## src/rtl/card_shoe_if.sv

```systemverilog
// Request/response bundle between the blackjack controller and the card shoe.
// The controller owns the request pulses; the shoe owns everything else.
interface card_shoe_if;
    logic       shuffle_req;
    logic       draw_req;
    logic [3:0] card_value;
    logic [3:0] card_rank;
    logic       card_valid;
    logic [5:0] cards_left;
    logic       empty;
    logic       busy;

    modport master (
        output shuffle_req, draw_req,
        input  card_value, card_rank, card_valid, cards_left, empty, busy
    );

    modport slave (
        input  shuffle_req, draw_req,
        output card_value, card_rank, card_valid, cards_left, empty, busy
    );
endinterface

```

## src/rtl/card_shoe.sv

```systemverilog
// Single 52-card deck, shuffled in place by an LFSR-driven Fisher-Yates pass,
// dealt one card per draw_req without replacement.
module card_shoe #(
    parameter logic [15:0] SEED = 16'hACE1
) (
    input  logic         clk,
    input  logic         rst,
    card_shoe_if.slave   shoe
);
    localparam logic [15:0] SEED_NZ = (SEED == 16'h0000) ? 16'h0001 : SEED;

    typedef enum logic {READY, SHUFFLE} state_t;

    state_t     state;
    logic [3:0] deck [52];
    logic [5:0] ptr;
    logic [5:0] idx;
    logic [5:0] cards_left;
    logic [15:0] lfsr;
    logic [5:0] r;
    logic       fb;
    logic [3:0] card_value, card_rank;
    logic       card_valid, busy;

    assign r  = lfsr[5:0];
    assign fb = lfsr[15] ^ lfsr[13] ^ lfsr[12] ^ lfsr[10];

    always_ff @(posedge clk or posedge rst) begin
        if (rst) begin
            for (int k = 0; k < 52; k++) deck[k] <= 4'((k % 13) + 1);
            state      <= READY;
            ptr        <= '0;
            idx        <= '0;
            cards_left <= 6'd52;
            lfsr       <= SEED_NZ;
            card_value <= '0;
            card_rank  <= '0;
            card_valid <= 1'b0;
            busy       <= 1'b0;
        end else begin
            // Free-running so the consumer's request timing perturbs the shuffle.
            lfsr       <= {lfsr[14:0], fb};
            card_valid <= 1'b0;
            case (state)
                READY: begin
                    if (shoe.shuffle_req) begin
                        idx        <= 6'd51;
                        ptr        <= '0;
                        cards_left <= 6'd52;
                        busy       <= 1'b1;
                        state      <= SHUFFLE;
                    end else if (shoe.draw_req && cards_left != '0) begin
                        card_rank  <= deck[ptr];
                        card_value <= (deck[ptr] > 4'd10) ? 4'd10 : deck[ptr];
                        card_valid <= 1'b1;
                        ptr        <= ptr + 6'd1;
                        cards_left <= cards_left - 6'd1;
                    end
                end
                SHUFFLE: begin
                    if (idx == '0) begin
                        busy  <= 1'b0;
                        state <= READY;
                    end else if (r <= idx) begin
                        // Rejection sampling keeps r uniform over 0..idx.
                        deck[idx] <= deck[r];
                        deck[r]   <= deck[idx];
                        idx       <= idx - 6'd1;
                    end
                end
                default: state <= READY;
            endcase
        end
    end

    assign shoe.card_value = card_value;
    assign shoe.card_rank  = card_rank;
    assign shoe.card_valid = card_valid;
    assign shoe.cards_left = cards_left;
    assign shoe.empty      = (cards_left == '0);
    assign shoe.busy       = busy;
endmodule

```

## src/flat_wrapper.sv

```systemverilog
// flat-port wrapper written by rule: the top's interface ports become plain ports
module card_shoe_flat 
#(
    parameter logic [15:0] SEED = 16'hACE1
)
  (clk, rst, shoe_shuffle_req, shoe_draw_req, shoe_card_value, shoe_card_rank, shoe_card_valid, shoe_cards_left, shoe_empty, shoe_busy);
  card_shoe_if shoe_i ();
  input  logic clk;
  input  logic rst;
  input wire logic [$bits(shoe_i.shuffle_req)-1:0] shoe_shuffle_req;
  input wire logic [$bits(shoe_i.draw_req)-1:0] shoe_draw_req;
  output wire logic [$bits(shoe_i.card_value)-1:0] shoe_card_value;
  output wire logic [$bits(shoe_i.card_rank)-1:0] shoe_card_rank;
  output wire logic [$bits(shoe_i.card_valid)-1:0] shoe_card_valid;
  output wire logic [$bits(shoe_i.cards_left)-1:0] shoe_cards_left;
  output wire logic [$bits(shoe_i.empty)-1:0] shoe_empty;
  output wire logic [$bits(shoe_i.busy)-1:0] shoe_busy;
  assign shoe_i.shuffle_req = shoe_shuffle_req;
  assign shoe_i.draw_req = shoe_draw_req;
  assign shoe_card_value = shoe_i.card_value;
  assign shoe_card_rank = shoe_i.card_rank;
  assign shoe_card_valid = shoe_i.card_valid;
  assign shoe_cards_left = shoe_i.cards_left;
  assign shoe_empty = shoe_i.empty;
  assign shoe_busy = shoe_i.busy;
  card_shoe #(.SEED(SEED)) u_core (.clk(clk), .rst(rst), .shoe(shoe_i));
endmodule
```

## config.mk

```make
export PLATFORM = ihp-sg13g2
export DESIGN_NAME = card_shoe_flat
export DESIGN_NICKNAME = d
export VERILOG_FILES = /design/src/rtl/card_shoe_if.sv /design/src/rtl/card_shoe.sv /design/src/flat_wrapper.sv
export SDC_FILE = /design/constraint.sdc
export NUM_CORES = 1
export LEC_CHECK = 0
export BUFFER_PORTS_ARGS = -buffer_cell sg13g2_buf_2
export CORE_MARGIN = 20
export CORE_UTILIZATION = 40
export CTS_CLUSTER_SIZE = 4
export DETAILED_ROUTE_END_ITERATION = 7
export PLACE_DENSITY = 0.61
export SKIP_LAST_GASP = 1
export SLEW_MARGIN = 30
export SYNTH_ARGS = -nofsm -noshare
export SYNTH_HDL_FRONTEND = slang
export SYNTH_SLANG_ARGS = --single-unit
```

## constraint.sdc

```tcl
create_clock -name clk -period 15.23 [get_ports clk]
set_clock_uncertainty 0.1 [all_clocks]
set_input_delay 0.7615 -clock clk [delete_from_list [all_inputs] [get_ports clk]]
set_output_delay 0.7615 -clock clk [all_outputs]
set_load 0.05 [all_outputs]
```

Word level (Yosys, flattened, before mapping)
Index checks and enable logic that the tools add are counted.
- register bits: 253
- bits in latches: 0
- memory bits (writable): 0
- memory bits (read-only): 0
- input port bits: 4
- output and inout bits: 17
- word-level logic and storage cells: 129
- memories kept: 0
- $add $sub $neg: 3
- multipliers: 0
- div/mod/pow operators: 0
- magnitude comparators: 7
- eq/ne operators: 4
- shift operators: 0
- mux-type cells: 33
- bitwise gates (word level): 9
- reduce and logical (&&, ||, !) cells: 12
- operator list (kind ; count):
    208-bit bitwise mux ; 2
    4-bit binary-select mux with 6-bit select ; 3
    4-bit demux with 6-bit select ; 2
    6-bit 2-to-1 mux ; 7
    4-bit 2-to-1 mux ; 9
    7-bit >= comparator (second input constant) ; 3
    6-bit inverter with 7-bit output ; 3
    7-bit by 1-bit less-than comparator with 1-bit output (second input constant) ; 2
    6-bit zero test ; 2
    6-bit case mux with 2 select lines ; 1
    6-bit by 1-bit subtractor with 6-bit output (second input constant) ; 2
    3-bit AND reduction ; 3
    2-bit != test (second input constant) ; 4
    1-bit 2-to-1 mux ; 7
    6-bit by 1-bit adder with 6-bit output (second input constant) ; 1
    6-bit <= comparator ; 1
    6-bit nonzero test ; 1
    4-bit greater-than comparator (second input constant) ; 1
    1-bit case mux with 2 select lines ; 2
    2-bit AND reduction ; 2
    1-bit logical AND ; 3
    1-bit inverter ; 3
    1-bit XOR ; 3
    2-bit nonzero test ; 1

Depth between registers and ports, before layout
- word-level depth: 7
- mapped depth: 16

Worst setup path before layout
OpenSTA, ideal clock, no wires.
- path type: reg-to-output
- from: register u_core.cards_left[0] (netlist: u_core.shoe.cards_left[0])
- to: output shoe_empty
- arrival: 1030 ps
- slack: 13338 ps
- cell stages (with the launch flop): 5
- path buffers: 2
- cells stage by stage: dfrbpq_1 buf_2 nor4_1 and3_1 buf_1
- cells in the longest elaborated chain, start to end: 1
- ends and longest elaborated chain (what ; RTL line ; source):
    start, declared ; card_shoe.sv:18 ; logic [5:0] cards_left;
    start signal, assigned ; card_shoe.sv:57 ; cards_left <= cards_left - 6'd1;
    6-bit zero test ; card_shoe.sv:80 ; assign shoe.empty = (cards_left == '0);
    end, declared ; flat_wrapper.sv:16 ; output wire logic [$bits(shoe_i.empty)-1:0] shoe_empty;
Every way passes these cells.

Worst setup path after layout
- from: register u_core.idx[2]
- to: register u_core.deck[162] (netlist bit)
- cells in the longest elaborated chain, start to end: 7
- elaborated cells on any way between the ends: 15
- ends and longest elaborated chain (what ; RTL line ; source):
    start, declared ; card_shoe.sv:17 ; logic [5:0] idx;
    start signal, assigned ; card_shoe.sv:68 ; idx <= idx - 6'd1;
    6-bit inverter with 7-bit output (not written as such) ; card_shoe.sv:66, card_shoe.sv:67 ;
    7-bit >= comparator (not written as such) / 7-bit by 1-bit less-than comparator with 1-bit output (equally long branches) ; card_shoe.sv:66 ; deck[idx] <= deck[r];
    1-bit logical AND (not written as such) ; card_shoe.sv:66 ;
    4-bit 2-to-1 mux (not written as such) ; card_shoe.sv:66 ;
    4-bit demux with 6-bit select ; card_shoe.sv:66 ;
    208-bit bitwise mux ; card_shoe.sv:66 ;
    208-bit bitwise mux ; card_shoe.sv:67 ; deck[r] <= deck[idx];
    end signal, assigned by index ; card_shoe.sv:66 ;
    end signal, assigned by index ; card_shoe.sv:67 ;
    end, declared ; card_shoe.sv:15 ; logic [3:0] deck [52];
Several ways; a longest one is shown, not always the timed one. The select of a mux whose other input is x is not followed.
A chain may end at the register's enable or synchronous reset.

==> impl_results.md <==
* Sw frac at 39.8%
* Endpoints failing hold at 0
* Final period util at 26.9%
* Synthesized net count at 2,308
* Final wirelength at 119,000 µm
* Net Sw Power at 1.66 mW
* First-pass DRT Iterations at 5
* Post-layout min period at 4.10 ns
* Postcts setup bufs at 0
* Synth Flop Type: dfrbpq_1
* Share of cells above drive strength 1 at 5.23%
* Most common cell after layout, fill and taps aside: buf_1
* Tap Cells at 0
* Cells along the critical path: buf_1 -> buf_1 -> buf_1 -> nor2_1 -> buf_1 -> buf_1 -> a221oi_1 -> a21oi_1 -> nor4_1 -> nand2_2 -> buf_1 -> buf_1 -> buf_1 -> a21o_1 -> a22oi_1
* Total negative slack for setup checks at 0 ns
* Yosys warnings at 1
* Relative slew slack at 53.7%
* Fmax at 244 MHz
* Pin count of the biggest net entering global routing at 17
* Metal3 usage at 23.1%
* Commonest non-fill, non-tap cells in the layout: buf_1 (254), dfrbpq_1 (252), o21ai_1 (249)
* CTS sink count at 252
* Final setup vio count at 0
* Syn Inst Count at 2,304
* Slew Limit Fails at 0
* Failing checks: fanout limit
* Max Root-Sink Buffers at 3
* Most frequent CP cell: buf_1
* Worst min-delay path class: flip-flop to flip-flop
* Max-cap viol count at 0
* Cell Int Power at 2.50 mW
* Final #Nets at 2,396
* Final core utilization at 43.0%
* Number of global-route vias before repair at 19,100
* Hold depth at 0
* DR vias at 20,500
* Maximum vdd drop at 4.96 mV
* Seq cells post-synth at 252
* Gr usage total at 13.5%
* IO Pins at 21
* Initial DRC Count at 2,466
* Synth Cell Area at 34,800 µm²
* RSZ-0062 raised after global routing: no
* DIE AREA at 112,000 µm²
* Status: finished, violations left
* CP required at 15.31 ns
* Proportion of power drawn by flip-flops and latches at 34.2%
* Crit path launch type: flip-flop
* Cts bufs inserted at 80
* Slew @ Worst Pin at 1.16 ns
* Cell row count at 77
* Worst-path fanout max at 8
* Antenna violations before repair at 0
* WL per Instance at 49.6 µm
* Antenna Violating Nets Remaining at 0
* Worst-Skew Late Latency at 0.33 ns
* Initial Util at 40.6%
* Worst-path clk slew at 0.02 ns
* N_diodes at 0
* Die W at 335 µm
* GRT overflow at 0
* Area post-placement at 33,100 µm²
* Crit Path Class: flip-flop to flip-flop
* Worst path bufs/invs at 8
* Cts repair resizes at 0
* Worst path max stage delay at 0.93 ns
* Register area share after synthesis at 35.5%
* Crit path max-delay family: buffers and inverters
* Die Ht at 335 µm
* Via-per-instance ratio at 8.56
* WP data arrival at 4.18 ns
* CTS root buf: buf_16
* Cell taking the most area after synthesis: dfrbpq_1
* Metal2 usage at 28.4%
* CTS H-tree depth at 4
* Global route hottest layer: Metal2
* Synth Area per Inst at 15.1 µm²
* Critical path endpoint category: flip-flop
* Synthesis-to-layout area growth at 5.89%
* First-pass GRT wire length at 165,000 µm
* Critical Path Stages at 15
* Metal4 Use GR at 2.32%
* Distinct cells, synth at 39
* Slowest cell on the critical path: nor4_1
* Dominant cells by area after synthesis: dfrbpq_1 (36%), mux4_1 (9.0%), o21ai_1 (6.5%), a22oi_1 (6.2%), nand2_1 (4.7%)
* Port bufs at 20
* Combinational Power Share at 40.5%
* DPL Wire Length at 92,200 µm
* Core Box Area at 85,600 µm²
* Pwr Density at 113 nW/µm²
* Max-fanout violation count at 1
* Placer Congestion at 0.717
* Worst r2r path cells at 15
* Cell leakage power at 3270 nW
* Top cell type's share of synthesized area at 35.5%
* Clock power frac at 25.3%
* CTS tree: done
* Hold_buf cts at 0
* Final instance area at 36,800 µm²
* DR DRC count at 0
-- kinds of logic (layout without fill, tap and decap cells) --
logic type,after synthesis,count (layout),synth area share [%]
simple gates,854,854,21.1
compound gates,656,656,19.4
buf+inv,420,507,12.9
flops,252,252,35.5
mux,115,115,10.7
xor+xnor,7,7,0.292
-- through the flow --
step                total power, mW  setup WS (ns)  instances  hold WS, ns
floorplan                      2.56           9.90       2304       0.0836
global placement               3.01          11.61       2310       0.0852
detailed placement             3.02          11.45       2310       0.0842
CTS                            4.07          11.40       2391       0.0854
global route                   4.27          11.07       2391       0.0917
finish                         4.16          11.13       2391       0.0865
-- routing by layer --
layer / wire length [µm] / part of all wire, % / vias up
Metal1: - / - / 8621
Metal5: 3680 / 3.1 / -
Metal2: 44300 / 37 / 9658
Metal4: 16100 / 14 / 277
Metal3: 54600 / 46 / 1908
-- power by group through the flow --
stage	Clock (mW)	Combinational, mW	Sequential, mW
2_1_floorplan	0	1.21	1.35
3_3_place_gp	0	1.59	1.42
3_5_place_dp	0	1.60	1.42
4_1_cts	1.05	1.61	1.41
5_1_grt	1.09	1.74	1.44
6_report	1.05	1.68	1.42
-- flip-flops by register name (all words and copies together), names as in the netlist --
| signal | count |
|---|---|
| u_core.shoe.busy | 1 |
| u_core.ptr | 6 |
| u_core.shoe.cards_left | 6 |
| u_core.deck | 208 |
| u_core.shoe.card_valid | 1 |
| u_core.idx | 6 |
| u_core.shoe.card_rank | 4 |
| u_core.lfsr | 16 |
| u_core.shoe.card_value | 3 |
| u_core.state | 1 |
-- final timing paths --
check	startpoint	end	slack (ns)
worst max-delay path	u_core.idx[2]$_DFFE_PP0P_	u_core.deck[162]$_DFFE_PP1P_	11.13
worst min-delay path	u_core.lfsr[6]$_DFF_PP1_	u_core.lfsr[7]$_DFF_PP1_	0.09
worst max register to register	u_core.idx[2]$_DFFE_PP0P_	u_core.deck[162]$_DFFE_PP1P_	11.13
worst min register to register	u_core.lfsr[6]$_DFF_PP1_	u_core.lfsr[7]$_DFF_PP1_	0.09
max in group asynchronous	rst	u_core.deck[45]$_DFFE_PP1P_	12.60
min in group asynchronous	rst	u_core.deck[127]$_DFFE_PP1P_	0.74
-- layout make-up --
type                            instances  area [µm²]
Sequential cell                       252       12300
Fill cell                            5188       48800
Clock buffer                           81        3670
Inverter                              152         846
Multi-Input combinational cell       1632       17900
Timing Repair Buffer                  274        2020
-- cell usage after synthesis (all sizes together), types with 19 or more instances --
cell type and n:
buf 268, dfrbpq 252, o21ai 249, nand2 227
a22oi 200, nor2 176, nand3 162, inv 152
a21oi 103, mux4 82, a21o 71, nand2b 68
nor3 59, and2 49, a221oi 33, mux2 33
nor2b 29, nand3b 19
-- worst reg2reg max path, stage delays in order (launching register included) --
cell	delay, ns
dfrbpq_1	0.19
buf_1	0.17
buf_1	0.19
buf_1	0.24
nor2_1	0.21
buf_1	0.19
buf_1	0.22
a221oi_1	0.18
a21oi_1	0.11
nor4_1	0.93
nand2_2	0.32
buf_1	0.20
buf_1	0.23
buf_1	0.23
a21o_1	0.16
a22oi_1	0.09
Power figures use the tool's default switching activity.
